## config.mk

```make
export PLATFORM = asap7
export DESIGN_NAME = uart_tx_mac
export DESIGN_NICKNAME = d
export VERILOG_FILES = /design/src/rtl/parser_pkg.sv /design/src/rtl/uart_tx_mac.sv
export SDC_FILE = /design/constraint.sdc
export NUM_CORES = 1
export LEC_CHECK = 0
export BUFFER_PORTS_ARGS = -buffer_cell BUFx2_ASAP7_75t_R
export CELL_PAD_IN_SITES_DETAIL_PLACEMENT = 0
export CELL_PAD_IN_SITES_GLOBAL_PLACEMENT = 1
export CORE_MARGIN = 1
export CORE_UTILIZATION = 51
export CORNER = WC
export CTS_CLUSTER_DIAMETER = 40
export DETAILED_ROUTE_END_ITERATION = 6
export PLACE_DENSITY_LB_ADDON = 0.1
export SLEW_MARGIN = 20
export SYNTH_ARGS = -nofsm -noshare
export SYNTH_HDL_FRONTEND = slang
export SYNTH_SLANG_ARGS = --single-unit
```

## constraint.sdc

```tcl
# times in ps, capacitances in fF
create_clock -name clk -period 860 [get_ports clk]
set_clock_uncertainty 15 [all_clocks]
set_input_delay 129 -clock clk [delete_from_list [all_inputs] [get_ports clk]]
set_output_delay 129 -clock clk [all_outputs]
set_load 0.5 [all_outputs]
```

## src/rtl/parser_pkg.sv

```systemverilog
// rtl/parser_pkg.sv - shared framing constants, TX MAC state type and message byte helpers
package parser_pkg;

  localparam logic [7:0] CHAR_OPEN  = 8'h7B;
  localparam logic [7:0] CHAR_CLOSE = 8'h7D;
  localparam logic [7:0] CHAR_COMMA = 8'h2C;

  localparam logic [4:0] MSG_LEN_SHORT = 5'd6;
  localparam logic [4:0] MSG_LEN_MED   = 5'd11;
  localparam logic [4:0] MSG_LEN_LONG  = 5'd16;

  typedef enum logic [1:0] {
    S_IDLE,
    S_SEND,
    S_GAP,
    S_DONE
  } tx_state_t;

  function automatic logic [7:0] msg_byte(input logic [127:0] msg, input logic [3:0] idx);
    return msg[{idx, 3'b000} +: 8];
  endfunction

  // Terminator only counts at the fixed short/medium positions; elsewhere it is payload.
  function automatic logic [4:0] msg_len_of(input logic [127:0] msg);
    if (msg_byte(msg, 4'd5) == CHAR_CLOSE)
      return MSG_LEN_SHORT;
    else if (msg_byte(msg, 4'd10) == CHAR_CLOSE)
      return MSG_LEN_MED;
    else
      return MSG_LEN_LONG;
  endfunction

endpackage

```

## src/rtl/uart_tx_mac.sv

```systemverilog
// rtl/uart_tx_mac.sv - validates a 16-byte response message and serializes it bytewise to the UART TX PHY
module uart_tx_mac
  import parser_pkg::*;
#(
  parameter int GAP_CYCLES = 0,
  parameter int GAP_W      = 8
) (
  input  logic         clk,
  input  logic         rst_n,
  input  logic [127:0] msg_data,
  input  logic         msg_valid,
  output logic         msg_ready,
  output logic [7:0]   tx_data,
  output logic         tx_valid,
  input  logic         tx_ready,
  output logic         msg_done,
  output logic         frame_error,
  output logic         busy
);

  localparam logic [GAP_W-1:0] GAP_LOAD = (GAP_CYCLES > 0) ? GAP_W'(GAP_CYCLES - 1) : '0;

  tx_state_t        state;
  logic [127:0]     buffer;
  logic [3:0]       byte_idx;
  logic [4:0]       msg_len;
  logic [GAP_W-1:0] gap_cnt;

  logic [4:0] in_len;
  logic       in_ok;
  logic       last_byte;
  logic [3:0] nxt_idx;

  always_comb begin
    in_len    = msg_len_of(msg_data);
    in_ok     = (msg_byte(msg_data, 4'd0) == CHAR_OPEN) &&
                ((in_len != MSG_LEN_LONG) || (msg_byte(msg_data, 4'd15) == CHAR_CLOSE));
    last_byte = ({1'b0, byte_idx} == (msg_len - 5'd1));
    nxt_idx   = byte_idx + 4'd1;
  end

  assign msg_ready = rst_n && (state == S_IDLE);
  assign busy      = (state != S_IDLE);

  always_ff @(posedge clk or negedge rst_n) begin
    if (!rst_n) begin
      state       <= S_IDLE;
      buffer      <= '0;
      byte_idx    <= '0;
      msg_len     <= '0;
      gap_cnt     <= '0;
      tx_data     <= 8'h00;
      tx_valid    <= 1'b0;
      msg_done    <= 1'b0;
      frame_error <= 1'b0;
    end else begin
      msg_done    <= 1'b0;
      frame_error <= 1'b0;
      case (state)
        S_IDLE: begin
          if (msg_valid) begin
            if (in_ok) begin
              buffer   <= msg_data;
              msg_len  <= in_len;
              byte_idx <= '0;
              tx_data  <= msg_data[7:0];
              tx_valid <= 1'b1;
              state    <= S_SEND;
            end else begin
              frame_error <= 1'b1;
            end
          end
        end
        S_SEND: begin
          if (tx_ready) begin
            if (last_byte) begin
              tx_valid <= 1'b0;
              msg_done <= 1'b1;
              state    <= S_DONE;
            end else begin
              byte_idx <= nxt_idx;
              if (GAP_CYCLES == 0) begin
                tx_data <= msg_byte(buffer, nxt_idx);
              end else begin
                tx_valid <= 1'b0;
                gap_cnt  <= GAP_LOAD;
                state    <= S_GAP;
              end
            end
          end
        end
        S_GAP: begin
          if (gap_cnt == '0) begin
            tx_valid <= 1'b1;
            tx_data  <= msg_byte(buffer, byte_idx);
            state    <= S_SEND;
          end else begin
            gap_cnt <= gap_cnt - GAP_W'(1);
          end
        end
        S_DONE: begin
          byte_idx <= '0;
          state    <= S_IDLE;
        end
        default: state <= S_IDLE;
      endcase
    end
  end

endmodule

```

## asap7_excerpts/config.mk

```make
# Some lines of asap7/config.mk
# A value set with ?= is a default, which the design's own settings replace.
export DONT_USE_CELLS          = *x1p*_ASAP7* *xp*_ASAP7*
export DONT_USE_CELLS          += SDF* ICG*
export IO_PLACER_H             ?= M4
export IO_PLACER_V             ?= M5
export MIN_ROUTING_LAYER       ?= M2
export MIN_CLK_ROUTING_LAYER   ?= M4
export MAX_ROUTING_LAYER       ?= M7
```

## asap7_excerpts/tech.lef

```lef
# Some lines of asap7/lef/asap7_tech_1x_201209.lef
LAYER M1
  TYPE ROUTING ;
  DIRECTION VERTICAL ;
  PITCH 0.036 ;
  WIDTH 0.018 ;
END M1
LAYER M2
  TYPE ROUTING ;
  DIRECTION HORIZONTAL ;
  WIDTH 0.018 ;
  PITCH 0.045 0.036 ;
END M2
LAYER M3
  TYPE ROUTING ;
  DIRECTION VERTICAL ;
  PITCH 0.036 ;
  WIDTH 0.018 ;
END M3
LAYER M4
  TYPE ROUTING ;
  DIRECTION HORIZONTAL ;
  PITCH 0.048 ;
  WIDTH 0.024 ;
END M4
LAYER M5
  TYPE ROUTING ;
  DIRECTION VERTICAL ;
  PITCH 0.048 ;
  WIDTH 0.024 ;
END M5
LAYER M6
  TYPE ROUTING ;
  DIRECTION HORIZONTAL ;
  PITCH 0.064 ;
  WIDTH 0.032 ;
END M6
LAYER M7
  TYPE ROUTING ;
  DIRECTION VERTICAL ;
  PITCH 0.064 ;
  WIDTH 0.032 ;
  TYPE ROUTING ;
  DIRECTION VERTICAL ;
END M7
# Some lines of asap7/lef/asap7sc7p5t_28_R_1x_220121a.lef
SITE asap7sc7p5t
  CLASS CORE ;
  SIZE 0.054 BY 0.270 ;
END asap7sc7p5t
```

## asap7_excerpts/setRC.tcl

```tcl
# Some lines of asap7/setRC.tcl
# kohm/um and fF/um, for estimates until the routed wires are extracted.
set_layer_rc -layer M2 -resistance 4.62311E-02 -capacitance 1.84542E-01
set_layer_rc -layer M3 -resistance 3.63251E-02 -capacitance 1.53955E-01
set_layer_rc -layer M4 -resistance 2.03083E-02 -capacitance 1.89434E-01
set_layer_rc -layer M5 -resistance 1.93005E-02 -capacitance 1.71593E-01
set_layer_rc -layer M6 -resistance 1.18619E-02 -capacitance 1.76146E-01
set_layer_rc -layer M7 -resistance 1.25311E-02 -capacitance 1.47030E-01
set_wire_rc -signal -resistance 3.23151E-02 -capacitance 1.73323E-01
set_wire_rc -clock -resistance 5.13971E-02 -capacitance 1.44549E-01
```

## asap7_excerpts/cells.lib

```liberty
/* Parts of the Liberty data used for synthesis and timing (excerpt, values as in the source).
   Cells: for some kinds of gate, the type with the most instances after synthesis of the first run.
   It also covers part of the worst setup path after layout of the first run. Delay tables are given
   for some arcs of that path. Where several tables fit an arc's edges, the slowest sets its delay;
   tables that set no delay on this path are left out. All files have the units and conditions of
   the first. Everything else is left out. */
/* asap7/lib/NLDM/asap7sc7p5t_AO_RVT_SS_nldm_211120.lib.gz */
library (asap7sc7p5t_AO_RVT_SS_nldm_211120) {
  delay_model : table_lookup;
  capacitive_load_unit (1,ff);
  leakage_power_unit : "1pW";
  time_unit : "1ps";
  voltage_unit : "1V";
  input_threshold_pct_fall : 50;
  input_threshold_pct_rise : 50;
  nom_temperature : 100;
  nom_voltage : 0.63;
  output_threshold_pct_fall : 50;
  output_threshold_pct_rise : 50;
  slew_lower_threshold_pct_fall : 10;
  slew_lower_threshold_pct_rise : 10;
  slew_upper_threshold_pct_fall : 90;
  slew_upper_threshold_pct_rise : 90;
  operating_conditions (PVT_0P63V_100C) {
    process : 1;
    temperature : 100;
    voltage : 0.63;
  }
  lu_table_template (delay_template_7x7_x1) {
    variable_1 : input_net_transition;
    variable_2 : total_output_net_capacitance;
  }
  cell (AO21x1_ASAP7_75t_R) {
    area : 0.08748;
    leakage_power () {
      value : 1595.57;
    }
    pin (Y) {
      direction : output;
      function : "(A1 * A2) + (B)";
      max_capacitance : 46.08;
    }
    pin (A1) {
      direction : input;
      capacitance : 0.514506;
    }
    pin (A2) {
      direction : input;
      capacitance : 0.528252;
    }
    pin (B) {
      direction : input;
      capacitance : 0.529141;
    }
  }
  cell (AO221x1_ASAP7_75t_R) {
    area : 0.1458;
    pin (Y) {
      direction : output;
      function : "(A1 * A2) + (B1 * B2) + (C)";
      max_capacitance : 46.08;
      timing () {
        related_pin : "A1";
        timing_sense : positive_unate;
        timing_type : combinational;
        when : "(A2 * B1 * !B2 * !C)";
        cell_fall (delay_template_7x7_x1) {
          index_1 ("5, 10, 20, 40, 80, 160, 320");
          index_2 ("0.72, 1.44, 2.88, 5.76, 11.52, 23.04, 46.08");
          values ( \
            "43.8162, 49.3071, 58.324, 73.8078, 102.435, 158.369, 269.809", \
            "45.0779, 50.5956, 59.5997, 75.0951, 103.714, 159.654, 271.094", \
            "47.1257, 52.6314, 61.6461, 77.1456, 105.769, 161.717, 273.154", \
            "50.811, 56.2564, 65.2759, 80.7764, 109.399, 165.354, 276.787", \
            "56.6467, 62.3162, 71.5462, 87.1488, 115.839, 171.767, 283.217", \
            "64.4962, 70.4711, 80.1167, 96.1829, 125.242, 181.413, 292.782", \
            "74.0873, 80.7401, 90.9556, 107.638, 137.192, 193.499, 305.312" \
          );
        }
      }
    }
    pin (A1) {
      direction : input;
      capacitance : 0.437155;
    }
    pin (A2) {
      direction : input;
      capacitance : 0.404668;
    }
    pin (B1) {
      direction : input;
      capacitance : 0.483656;
    }
    pin (B2) {
      direction : input;
      capacitance : 0.451061;
    }
    pin (C) {
      direction : input;
      capacitance : 0.447895;
    }
  }
}
/* asap7/lib/NLDM/asap7sc7p5t_INVBUF_RVT_SS_nldm_220122.lib.gz */
library (asap7sc7p5t_INVBUF_RVT_SS_nldm_211120) {
  cell (INVx1_ASAP7_75t_R) {
    area : 0.04374;
    leakage_power () {
      value : 707.158;
    }
    pin (Y) {
      direction : output;
      function : "!A";
      max_capacitance : 46.08;
    }
    pin (A) {
      direction : input;
      capacitance : 0.578766;
    }
  }
}
/* asap7/lib/NLDM/asap7sc7p5t_OA_RVT_SS_nldm_211120.lib.gz */
library (asap7sc7p5t_OA_RVT_SS_nldm_211120) {
  lu_table_template (delay_template_7x7_x1) {
    variable_1 : input_net_transition;
    variable_2 : total_output_net_capacitance;
  }
  cell (OA31x2_ASAP7_75t_R) {
    area : 0.2187;
    pin (Y) {
      direction : output;
      function : "(A1 * B1) + (A2 * B1) + (A3 * B1)";
      max_capacitance : 92.16;
      timing () {
        related_pin : "A1";
        timing_sense : positive_unate;
        timing_type : combinational;
        cell_fall (delay_template_7x7_x1) {
          index_1 ("5, 10, 20, 40, 80, 160, 320");
          index_2 ("1.44, 2.88, 5.76, 11.52, 23.04, 46.08, 92.16");
          values ( \
            "37.2132, 42.6124, 51.4389, 66.665, 95.1293, 151.085, 262.643", \
            "38.4523, 43.871, 52.6922, 67.9193, 96.3862, 152.341, 263.893", \
            "40.4413, 45.8513, 54.667, 69.9122, 98.3851, 154.35, 265.907", \
            "43.9835, 49.3887, 58.1775, 73.4349, 101.895, 157.845, 269.401", \
            "49.2263, 54.8589, 63.8863, 79.3708, 107.877, 163.806, 275.364", \
            "55.7315, 61.7084, 71.2302, 87.1067, 116.019, 172.138, 283.64", \
            "62.8313, 69.4284, 79.6062, 96.1051, 125.487, 181.594, 293.367" \
          );
        }
      }
    }
    pin (A1) {
      direction : input;
      capacitance : 0.82115;
    }
    pin (A2) {
      direction : input;
      capacitance : 0.825409;
    }
    pin (A3) {
      direction : input;
      capacitance : 1.00409;
    }
    pin (B1) {
      direction : input;
      capacitance : 0.466158;
    }
  }
}
/* asap7/lib/NLDM/asap7sc7p5t_SEQ_RVT_SS_nldm_220123.lib */
library (asap7sc7p5t_SEQ_RVT_SS_nldm_220123) {
  cell (DFFASRHQNx1_ASAP7_75t_R) {
    area : 0.37908;
    leakage_power () {
      value : 4004.39;
    }
    pin (QN) {
      direction : output;
      function : "IQN";
      max_capacitance : 46.08;
    }
    pin (CLK) {
      direction : input;
      capacitance : 0.433982;
    }
    pin (D) {
      direction : input;
      capacitance : 0.527811;
    }
    pin (RESETN) {
      direction : input;
      capacitance : 0.704025;
    }
    pin (SETN) {
      direction : input;
      capacitance : 1.02641;
    }
    ff (IQN,IQNN) {
      clear : "!SETN";
      clocked_on : "CLK";
      next_state : "!D";
      preset : "!RESETN";
    }
  }
}
/* asap7/lib/NLDM/asap7sc7p5t_SIMPLE_RVT_SS_nldm_211120.lib.gz */
library (asap7sc7p5t_SIMPLE_RVT_SS_nldm_211120) {
  cell (AND2x2_ASAP7_75t_R) {
    area : 0.08748;
    leakage_power () {
      value : 2258.46;
    }
    pin (Y) {
      direction : output;
      function : "(A * B)";
      max_capacitance : 92.16;
    }
    pin (A) {
      direction : input;
      capacitance : 0.447496;
    }
    pin (B) {
      direction : input;
      capacitance : 0.490388;
    }
  }
}
```

The excerpt's cells in the synthesized netlist of the first run
- instances and area (cell ; number ; total area (µm²)):
    DFFASRHQNx1 ; 157 ; 59.516
    AO21x1 ; 140 ; 12.247
    AND2x2 ; 106 ; 9.273
    INVx1 ; 104 ; 4.549
    AO221x1 ; 19 ; 2.770
    OA31x2 ; 9 ; 1.968
    types not in the excerpt (41) ; 493 ; 50.403
    total ; 1028 ; 140.726

Cell delays on the worst setup path of the routed design of the first run
Loads are pin plus wire capacitance. Wire resistance can move a delay away from a plain table lookup.
- kind: reg2reg
- launch clock arrival: 125.6 ps
- arc by arc (cell ; arc ; edges ; wire delay to the input (ps) ; input slew (ps) ; fanout ; output load (fF) ; arc delay (ps) ; arrival at the output (ps)):
    DFFASRHQNx1 ; CLK -> QN ; rise -> fall ; 0.0 ; 24.7 ; 2 ; 1.80 ; 100.3 ; 225.9
    BUFx5 ; A -> Y ; fall -> fall ; 0.1 ; 49.1 ; 72 ; 50.96 ; 78.0 ; 304.1
    OR3x1 ; A -> Y ; fall -> fall ; 36.9 ; 169.2 ; 8 ; 8.19 ; 115.8 ; 456.8
    XNOR2x1 ; B -> Y ; fall -> fall ; 0.8 ; 98.8 ; 8 ; 7.21 ; 80.0 ; 537.6
    OR3x1 ; C -> Y ; fall -> fall ; 1.4 ; 100.5 ; 1 ; 1.43 ; 63.6 ; 602.6
    AO221x1 ; A1 -> Y ; fall -> fall ; 0.2 ; 27.8 ; 1 ; 0.79 ; 49.1 ; 651.8
    OA211x2 ; C -> Y ; fall -> fall ; 0.1 ; 22.3 ; 1 ; 0.89 ; 58.7 ; 710.6
    OA31x2 ; A1 -> Y ; fall -> fall ; 0.1 ; 21.2 ; 1 ; 0.60 ; 37.5 ; 748.1
- arrival: 748.2 ps
- required time: 961.5 ps
- path slack: 213.3 ps

==> results of run 1 <==
==> cell usage in the layout, fill, tap and decap left out, types with 2 or more instances in the layout <==
cell	n
DFFASRHQNx1	157
TIEHIx1	157
BUFx2	154
AO21x1	140
AND2x2	106
INVx1	102
NAND2x1	85
OA211x2	66
NOR2x1	52
OA21x2	42
OR3x1	37
AND3x1	22
AO221x1	19
AND4x1	17
OAI21x1	17
BUFx10	17
OR4x1	10
AOI21x1	9
OA31x2	9
XNOR2x2	8
AO32x1	7
INVx5	6
OR2x2	5
BUFx5	5
AO33x2	4
AO222x2	4
INVx3	4
INVx2	3
XNOR2x1	3
AO211x2	3
NAND2x2	2
AOI221x1	2
OA22x2	2
OA222x2	2
AO31x2	2
AND5x1	2
AOI211x1	2
BUFx8	2
BUFx6f	2
==> worst max-delay path: cells and delay by family, from the launching register on <==
kind                   cells  cell delay (ps)
AND/OR/NAND/NOR            2              179
AO/OA/AOI/OAI              3              145
flip-flops                 1              100
XOR/XNOR                   1               80
buffers and inverters      1               78
==> power by group through the flow <==
stage | clock (W) | sequential [W] | combinational (W)
global route | 0.000157 | 0.000141 | 0.000322
floorplan | 0 | 0.000138 | 0.000265
finish | 0.000151 | 0.000140 | 0.000311
detailed placement | 0 | 0.000143 | 0.000306
CTS | 0.000152 | 0.000140 | 0.000307
global placement | 0 | 0.000143 | 0.000306
==> repair_timing <==
item	CTS	global route
hold buffers	0	1
gates resized for setup	0	0
hold endpoints to repair	0	10
setup buffers	0	0
==> kinds of logic after synthesis <==
logic type | Yosys count | synth area share (%)
xor gates and xnor gates | 12 | 1.40
other | 1 | 0.0311
and+or+nand+nor | 345 | 22.3
DFF | 157 | 42.3
buffers and inverters | 180 | 7.64
AOI/OAI and AO/OA | 333 | 26.3
==> per-layer routing <==
metal	global-route usage, %	part of all wire (%)
M5	2.38	2.2
M3	22.9	45
M6	0	0
M2	33.7	40
M7	0	0
M4	3.43	13
==> final timing paths <==
kind | start | to | depth (start not counted)
max reg2reg | byte_idx[0] | tx_data[6] | 7
min reg2reg | buffer[0] | buffer[0] | 1
min in group asynchronous | rst_n | buffer[33] | 2
min | msg_data[35] | buffer[35] | 2
max | byte_idx[0] | tx_data[6] | 7
max in group asynchronous | rst_n | buffer[4] | 3
==> sequential cells by signal, summed over array words and instances, names as in the netlist <==
signal / cells
frame_error: 1
buffer: 128
byte_idx: 4
tx_valid: 1
msg_done: 1
state: 2
msg_len: 4
tx_data: 8
gap_cnt: 8
==> cell type report <==
type	instances	area, um2	share of cell area, %
clock buffer	21	3.99	2.46
tap	122	3.56	2.19
inverter	105	4.64	2.86
tie	157	6.87	4.24
timing repair buffer	161	12.1	7.47
multi-input combinational	690	70.4	43.4
sequential	157	59.5	36.7
clock inverter	11	1.02	0.629
==> metrics by stage <==
| step | std cells | total power, W | instance area, um2 | util, % | setup slack (ps) |
|---|---|---|---|---|---|
| 2_1_floorplan | 1184 | 0.000403 | 148 | - | 353 |
| 3_3_place_gp | 1391 | 0.000449 | 157 | 57.5 | 227 |
| 3_5_place_dp | 1391 | 0.000449 | 157 | 57.5 | 216 |
| 4_1_cts | 1423 | 0.000599 | 162 | 59.4 | 232 |
| 5_1_grt | 1424 | 0.000620 | 162 | 59.4 | 210 |
| 6_report | 1424 | 0.000602 | 162 | 59.4 | 213 |
==> results.py, run 1 <==
metrics = {
    "critical_path": {
        "worst_setup_path_start_kind": "flip-flop",
        "worstPathArrival_ps": 748,
        "crit_slowest_cell": "OR3x1",
        "critPathMaxFanout": 72,
        "r2r_slack_ps": 213,
        "path_cells": "BUFx5 -> OR3x1 -> XNOR2x1 -> OR3x1 -> AO221x1 -> OA211x2 -> OA31x2",
        "crit_top_cell": "OR3x1",
        "cp-end-kind": "flip-flop",
        "crit_required_ps": 962,
        "crit_type": "flip-flop to flip-flop",
        "max_stage_delay_ps": 116,
    },
    "power_and_ir_drop": {
        "clkPwrFrac_pct": 25.0,
        "p_seq_share_pct": 23.3,
        "leakage_nw": 1770,
        "netSwitchingPower_w": 0.000239,
        "switching_share_pct": 39.8,
        "peakVddDrop_v": 0.00273,
        "p_int_w": 0.000361,
        "power_frac_comb_pct": 51.7,
        "power.density_nw_per_um2": 3710,
    },
    "synthesis": {
        "synth_top_area_cell": "DFFASRHQNx1",
        "synth_cell_type_count": 47,
        "yosysTopAreaCellShare_pct": 42.3,
        "async_flop_share_pct": 100,
        "ys.flop_type": "DFFASRHQNx1",
        "synth_area_leaders": "DFFASRHQNx1, AO21x1, AND2x2, OA211x2, NAND2x1",
        "synth_common_cells": "DFFASRHQNx1, AO21x1, AND2x2, INVx1, NAND2x1",
        "syn-instance-count": 1028,
        "synth.most_common_cell": "DFFASRHQNx1",
        "ys_seq_area_share_pct": 42.3,
        "syn-cell-area_um2": 141,
        "synth-seq-cells": 157,
        "ys_warn_count": 1,
        "synth.avg_cell_area_um2": 0.137,
    },
    "routing": {
        "wirelength_m2_mm": 1.44,
        "routed-wl-m4_um": 451,
        "vias_per_cell": 7.65,
        "routed_wl_mm": 3.59,
        "dr.first_iter.drc_count": 312,
        "wl_m3_mm": 1.62,
        "wl_per_cell_um": 2.52,
        "first_pass_iters": 4,
        "ant_nets": 0,
        "drcViolationCount": 0,
        "via_count": 10897,
    },
    "place": {
        "port_buffers": 144,
        "routabilityCongestion": 0.617,
        "dp_hpwl_mm": 2.61,
    },
    "timing": {
        "setup_viol_count_final": 0,
        "whs_ps": 14.4,
        "max_freq_ghz": 1.55,
        "final_hold_viol_count": 0,
        "finalCritPeriodShare_pct": 75.2,
        "maxSlewHeadroom_pct": 25.4,
        "tightestPinTransition_ps": 239,
        "finalSetupTns_ps": 0,
        "slew_viol_final": 0,
        "grt_setup_unrepaired": "false",
        "period_needed_ps": 647,
    },
    "global_routing": {
        "grt.total_usage_pct": 12.6,
        "grt_max_degree": 87,
        "grt_overflow_total": 0,
        "grt_pass1_vias": 9596,
        "grt_pass1_wl_mm": 5.42,
    },
    "floorplanning": {
        "rows": 61,
        "die_w_um": 18.6,
        "ioPinCount": 145,
        "die_h_um": 18.6,
        "initial_core_util_pct": 51.5,
        "dieArea_um2": 346,
        "core_area_um2": 273,
    },
    "clock_tree": {
        "cts_tree": "done",
        "cts_inserted_buffers": 17,
        "clk_pin_slew_ps": 26,
        "cts_buffer_depth": 2,
        "clk_latency_ps": 128,
        "htree_levels": 4,
        "clock_sinks": 157,
        "root_buffer": "BUFx4",
    },
    "finish": {
        "area_growth_pct": 15.2,
        "nFillCells": 1572,
        "fin_nets": 1421,
        "n_antenna_cell": 0,
        "drive_above_1_share_pct": 35.2,
    },
    "run_status": {
        "status": "completed",
    },
    "job": {
        "cap_violations": 0,
    },
    "hold_path": {
        "hp-class": "primary input to flip-flop",
    },
}
Power figures use the tool's default switching activity.
==> run 2, diff against run 1 <==
--- a/config.mk
+++ b/config.mk
@@ -9,7 +9,7 @@
 export CELL_PAD_IN_SITES_DETAIL_PLACEMENT = 0
 export CELL_PAD_IN_SITES_GLOBAL_PLACEMENT = 1
 export CORE_MARGIN = 1
-export CORE_UTILIZATION = 51
+export CORE_UTILIZATION = 47
 export CORNER = WC
 export CTS_CLUSTER_DIAMETER = 40
 export DETAILED_ROUTE_END_ITERATION = 6
==> constraint.sdc (replaced) <==
# times in ps, capacitances in fF
create_clock -name clk -period 610 [get_ports clk]
set_clock_uncertainty 15 [all_clocks]
set_input_delay 91.5 -clock clk [delete_from_list [all_inputs] [get_ports clk]]
set_output_delay 91.5 -clock clk [all_outputs]
set_load 0.5 [all_outputs]
==> results.py, run 2 (same netlist as run 1, synthesis figures left out) <==
metrics = {
    "finish": {
        "n_antenna_cell": 0,
        "drive_above_1_share_pct": 42.2,
        "final_cell_mix": "BUFx2, DFFASRHQNx1, TIEHIx1",
        "largest_reg_flops": 128,
        "reg_top3": "buffer: 128 flops, gap_cnt: 8 flops, tx_data: 8 flops",
        "fin_nets": 1578,
        "top_register": "buffer",
        "layout_commonest_cell": "BUFx2",
        "area_growth_pct": 23.8,
    },
    "critical_path": {
        "r2r_slack_ps": 42,
        "worstReg2RegStart": "byte_idx[1]",
        "crit_required_ps": 711,
        "crit_type": "flip-flop to flip-flop",
        "critPathMaxFanout": 35,
        "worstPathArrival_ps": 669,
        "regToRegEndpoint": "tx_data[6]",
        "cp-end-kind": "flip-flop",
        "worst_setup_path_start_kind": "flip-flop",
        "reg2reg_depth": 8,
    },
    "run_status": {
        "violations": "hold timing",
        "status": "finished with violations",
    },
    "clock_tree": {
        "htree_levels": 4,
        "cts_inserted_buffers": 17,
        "clk_latency_ps": 129,
        "cts_buffer_depth": 2,
        "clock_sinks": 157,
        "cts_tree": "done",
        "root_buffer": "BUFx4",
        "clk_pin_slew_ps": 25,
    },
    "power_and_ir_drop": {
        "power.density_nw_per_um2": 4960,
        "switching_share_pct": 39.1,
        "power_frac_comb_pct": 53.4,
        "p_seq_share_pct": 22.7,
        "clkPwrFrac_pct": 24.0,
        "peakVddDrop_v": 0.00230,
        "netSwitchingPower_w": 0.000338,
        "leakage_nw": 1950,
        "p_int_w": 0.000525,
    },
    "timing": {
        "period_needed_ps": 568,
        "tightestPinTransition_ps": 195,
        "final_hold_viol_count": 1,
        "max_freq_ghz": 1.76,
        "finalSetupTns_ps": 0,
        "setup_viol_count_final": 0,
        "slew_viol_final": 0,
        "maxSlewHeadroom_pct": 39.2,
        "whs_ps": -1.09,
        "grt_setup_unrepaired": "false",
        "finalCritPeriodShare_pct": 93.2,
    },
    "job": {
        "cap_violations": 0,
    },
    "routing": {
        "vias_per_cell": 7.22,
        "via_count": 11451,
        "ant_nets": 0,
        "wl_per_cell_um": 2.35,
        "drcViolationCount": 0,
        "routed_wl_mm": 3.72,
        "dr.first_iter.drc_count": 391,
        "first_pass_iters": 4,
    },
    "floorplanning": {
        "ioPinCount": 145,
        "dieArea_um2": 373,
        "die_h_um": 19.3,
        "initial_core_util_pct": 48.0,
        "die_w_um": 19.3,
        "rows": 63,
        "core_area_um2": 293,
    },
    "global_routing": {
        "grt_overflow_total": 0,
        "grt_max_degree": 61,
        "grt_pass1_vias": 10013,
        "grt_pass1_wl_mm": 5.61,
        "grt.total_usage_pct": 12.2,
    },
    "place": {
        "routabilityCongestion": 0.604,
        "dp_hpwl_mm": 2.76,
        "port_buffers": 144,
    },
    "hold_path": {
        "hp-class": "primary input to asynchronous set/reset pin",
    },
}
## run 2: changes by cell type in the layout (fill, tap and decap cells not counted)
cell / change
INVx4: +5
BUFx6f: +8
BUFx3: +9
BUFx2: +142
INVx5: -6
INVx6: -1
## run 2: final cells by class
cell class	count	area, um2
fillers	1625	119
multi-input cells	690	70.4
flip-flops and latches	157	59.5
repair buffers	318	24.3
tie cells	157	6.87
inverters	105	4.64
clock buffers	23	4.14
well taps	126	3.67
clock inverters	9	0.729
## run 2: critical path, stage by stage (launching register included)
cell	delay, ps
DFFASRHQNx1	129
BUFx6f	71
BUFx6f	62
NAND2x1	23
OA211x2	57
OR3x1	47
AO221x1	48
OA211x2	58
OA31x2	37
## run 2: power by group through the flow
stage / Clock (W) / Combinational (W) / Sequential, W
after floorplan: 0 / 0.000373 / 0.000194
after global placement: 0 / 0.000444 / 0.000200
after detailed placement: 0 / 0.000444 / 0.000200
after CTS: 0.000209 / 0.000451 / 0.000196
after global routing: 0.000216 / 0.000479 / 0.000197
final: 0.000207 / 0.000462 / 0.000196
## run 2: worst max-delay path by stage
stage / from / end / depth (start not counted)
2_1_floorplan: byte_idx[1] / tx_data[0] / 7
3_3_place_gp: msg_data[40] / buffer[25] / 8
3_5_place_dp: msg_data[40] / buffer[11] / 8
4_1_cts: byte_idx[1] / tx_data[6] / 8
5_1_grt: byte_idx[1] / tx_data[6] / 8
6_report: byte_idx[1] / tx_data[6] / 8
## run 2: per-layer routing
layer  routed length (um)  share of wire, %  vias to the layer above  global-route usage [%]
M1                      -                 -                     4221                       -
M2                   1530                41                     6406                    31.5
M3                   1720                46                      743                    22.9
M4                    413                11                       81                    3.73
M5                     64               1.7                        0                    2.25
M6                      0                 0                        0                       0
M7                      0                 0                        -                       0
## run 2: timing repair
item | in CTS | in global routing
endpoints found under the hold margin | 107 | 73
hold buffers | 62 | 73
setup buffers | 0 | 0
## run 2: through the flow
| step | util (%) | area (um2) | cells | power [W] | worst slack, ps |
|---|---|---|---|---|---|
| 3_5_place_dp | 54.4 | 159 | 1418 | 0.000644 | 51.6 |
| 5_1_grt | 59.5 | 174 | 1585 | 0.000892 | 29.5 |
| 4_1_cts | 57.7 | 169 | 1512 | 0.000856 | 49.4 |
| 2_1_floorplan | - | 148 | 1184 | 0.000567 | 121 |
| 3_3_place_gp | 54.4 | 159 | 1418 | 0.000644 | 61.1 |
| 6_report | 59.5 | 174 | 1585 | 0.000865 | 41.5 |
==> run 3, diff against run 2 <==
--- a/config.mk
+++ b/config.mk
@@ -8,12 +8,13 @@
 export BUFFER_PORTS_ARGS = -buffer_cell BUFx2_ASAP7_75t_R
 export CELL_PAD_IN_SITES_DETAIL_PLACEMENT = 0
 export CELL_PAD_IN_SITES_GLOBAL_PLACEMENT = 1
-export CORE_MARGIN = 1
+export CORE_MARGIN = 2
 export CORE_UTILIZATION = 47
 export CORNER = WC
 export CTS_CLUSTER_DIAMETER = 40
 export DETAILED_ROUTE_END_ITERATION = 6
 export PLACE_DENSITY_LB_ADDON = 0.1
+export RECOVER_POWER = 100
 export SLEW_MARGIN = 20
 export SYNTH_ARGS = -nofsm -noshare
 export SYNTH_HDL_FRONTEND = slang
==> results.py, run 3 (same netlist as run 1, synthesis figures left out) <==
metrics = {
    "run_status": {
        "status": "finished with violations",
        "violations": "slew limit",
    },
    "floorplanning": {
        "rows": 63,
        "dieArea_um2": 454,
        "initial_core_util_pct": 48.0,
        "ioPinCount": 145,
        "die_w_um": 21.3,
        "core_area_um2": 293,
        "die_h_um": 21.3,
    },
    "critical_path": {
        "worstPathArrival_ps": 687,
        "critPathTopFamily": "buffers and inverters",
        "crit_slowest_cell": "DFFASRHQNx1",
        "reg2reg_depth": 9,
        "worst_setup_path_start_kind": "flip-flop",
        "cp-end-kind": "flip-flop",
        "max_stage_delay_ps": 104,
        "critPathMaxFanout": 35,
        "crit_type": "flip-flop to flip-flop",
        "crit_top_cell": "BUFx6f",
        "crit_required_ps": 715,
        "critPathBufInv": 3,
        "cp.depth": 9,
        "path_cells": "BUFx6f -> BUFx6f -> BUFx4f -> NAND2x1 -> OA211x2 -> OR4x1 -> AND4x1 -> AO221x1 -> OA31x2",
    },
    "clock_tree": {
        "cts_inserted_buffers": 17,
        "clk_pin_slew_ps": 29,
        "root_buffer": "BUFx4",
        "cts_tree": "done",
        "htree_levels": 4,
        "cts_buffer_depth": 2,
        "cts_setup_buffers": 0,
        "clock_sinks": 157,
        "cts_hold_buffers": 159,
        "clk_latency_ps": 131,
    },
    "routing": {
        "dr.first_iter.drc_count": 376,
        "via_count": 11926,
        "vias_per_cell": 7.32,
        "routed_wl_mm": 3.98,
        "first_pass_iters": 4,
        "drcViolationCount": 0,
        "ant_nets": 0,
        "wl_per_cell_um": 2.44,
    },
    "finish": {
        "largest_reg_flops": 128,
        "n_antenna_cell": 0,
        "final_cell_mix": "BUFx2, DFFASRHQNx1, TIEHIx1",
        "reg_top3": "buffer: 128 flops, gap_cnt: 8 flops, tx_data: 8 flops",
        "drive_above_1_share_pct": 43.6,
        "layout_commonest_cell": "BUFx2",
        "top_register": "buffer",
        "fin_nets": 1623,
        "finalNonFillerCells": 1629,
        "nFillCells": 1627,
        "area_growth_pct": 26.3,
    },
    "power_and_ir_drop": {
        "peakVddDrop_v": 0.00236,
        "power_frac_comb_pct": 53.6,
        "netSwitchingPower_w": 0.000356,
        "p_int_w": 0.000517,
        "clkPwrFrac_pct": 24.3,
        "p_seq_share_pct": 22.1,
        "switching_share_pct": 40.7,
        "power.density_nw_per_um2": 4920,
        "leakage_nw": 1970,
        "fin_total_pwr_w": 0.000875,
    },
    "timing": {
        "grt_setup_unrepaired": "false",
        "max_freq_ghz": 1.72,
        "finalCritPeriodShare_pct": 95.4,
        "finalSetupTns_ps": 0,
        "whs_ps": 9.53,
        "slew_viol_final": 160,
        "layout_setup_ws_ps": 27.9,
        "final_hold_viol_count": 0,
        "period_needed_ps": 582,
        "tightestPinTransition_ps": 407,
        "maxSlewHeadroom_pct": -27.3,
        "setup_viol_count_final": 0,
    },
    "place": {
        "dp_slack_ps": 61.7,
        "place_inst": 1426,
        "routabilityCongestion": 0.591,
        "dp_hpwl_mm": 2.96,
        "port_buffers": 144,
    },
    "global_routing": {
        "grt_overflow_total": 0,
        "grt.total_usage_pct": 10.4,
        "grt_pass1_wl_mm": 5.95,
        "grt_max_degree": 61,
        "grt_pass1_vias": 10262,
    },
    "hold_path": {
        "hp-class": "primary input to flip-flop",
        "whs_path_depth": 3,
    },
    "job": {
        "cap_violations": 0,
    },
}
run 3: cell count changes in the layout (fill, tap and decap cells not counted), sizes merged:
| cell | previous run | this run |
|---|---|---|
| BUF | 341 | 380 |
| CKINVDC | 0 | 4 |
| INV | 114 | 115 |
run 3: worst reg2reg max path: stages (launching register included):
cell	delay (ps)
DFFASRHQNx1	104
BUFx6f	43
BUFx6f	50
BUFx4f	90
NAND2x1	33
OA211x2	58
OR4x1	56
AND4x1	32
AO221x1	52
OA31x2	38
run 3: stage by stage:
step	cell area, um2	util (%)
floorplan	148	-
global placement	160	54.6
detailed placement	160	54.6
CTS	178	60.6
global route	178	60.6
finish	178	60.6
run 3: cell type report:
cell class / count / area (um2) / share of cell area (%)
multi-input cells: 690 / 70.2 / 39.5
flip-flops and latches: 157 / 59.5 / 33.5
repair buffers: 363 / 27.0 / 15.2
tie cells: 157 / 6.87 / 3.86
inverters: 105 / 4.62 / 2.60
well taps: 126 / 3.67 / 2.07
clock buffers: 17 / 3.37 / 1.90
clock inverters: 14 / 2.42 / 1.36
run 3: power groups by stage:
stage               clock network, W  logic [W]  registers [W]
CTS                         0.000214   0.000465       0.000193
detailed placement                 0   0.000450       0.000198
global placement                   0   0.000450       0.000198
global route                0.000222   0.000485       0.000194
floorplan                          0   0.000373       0.000194
finish                      0.000212   0.000469       0.000193
run 3: path summary, 6_finish.rpt:
path                              from          end  slack [ps]
setup / recovery           byte_idx[1]   tx_data[6]          28
hold / removal                tx_ready     state[1]          10
setup reg to reg           byte_idx[1]   tx_data[6]          28
hold reg to reg              buffer[0]    buffer[0]          68
max in group asynchronous        rst_n  buffer[103]         371
min in group asynchronous        rst_n  byte_idx[1]          99
run 3: layer usage:
metal  vias up  routed length (um)  track usage [%]
M1        4312                   -                -
M2        6626                1590             25.9
M3         902                1790             18.9
M4          84                 505             4.19
M5           2                  96             2.07
M6           0                   0                0
M7           -                   0                0
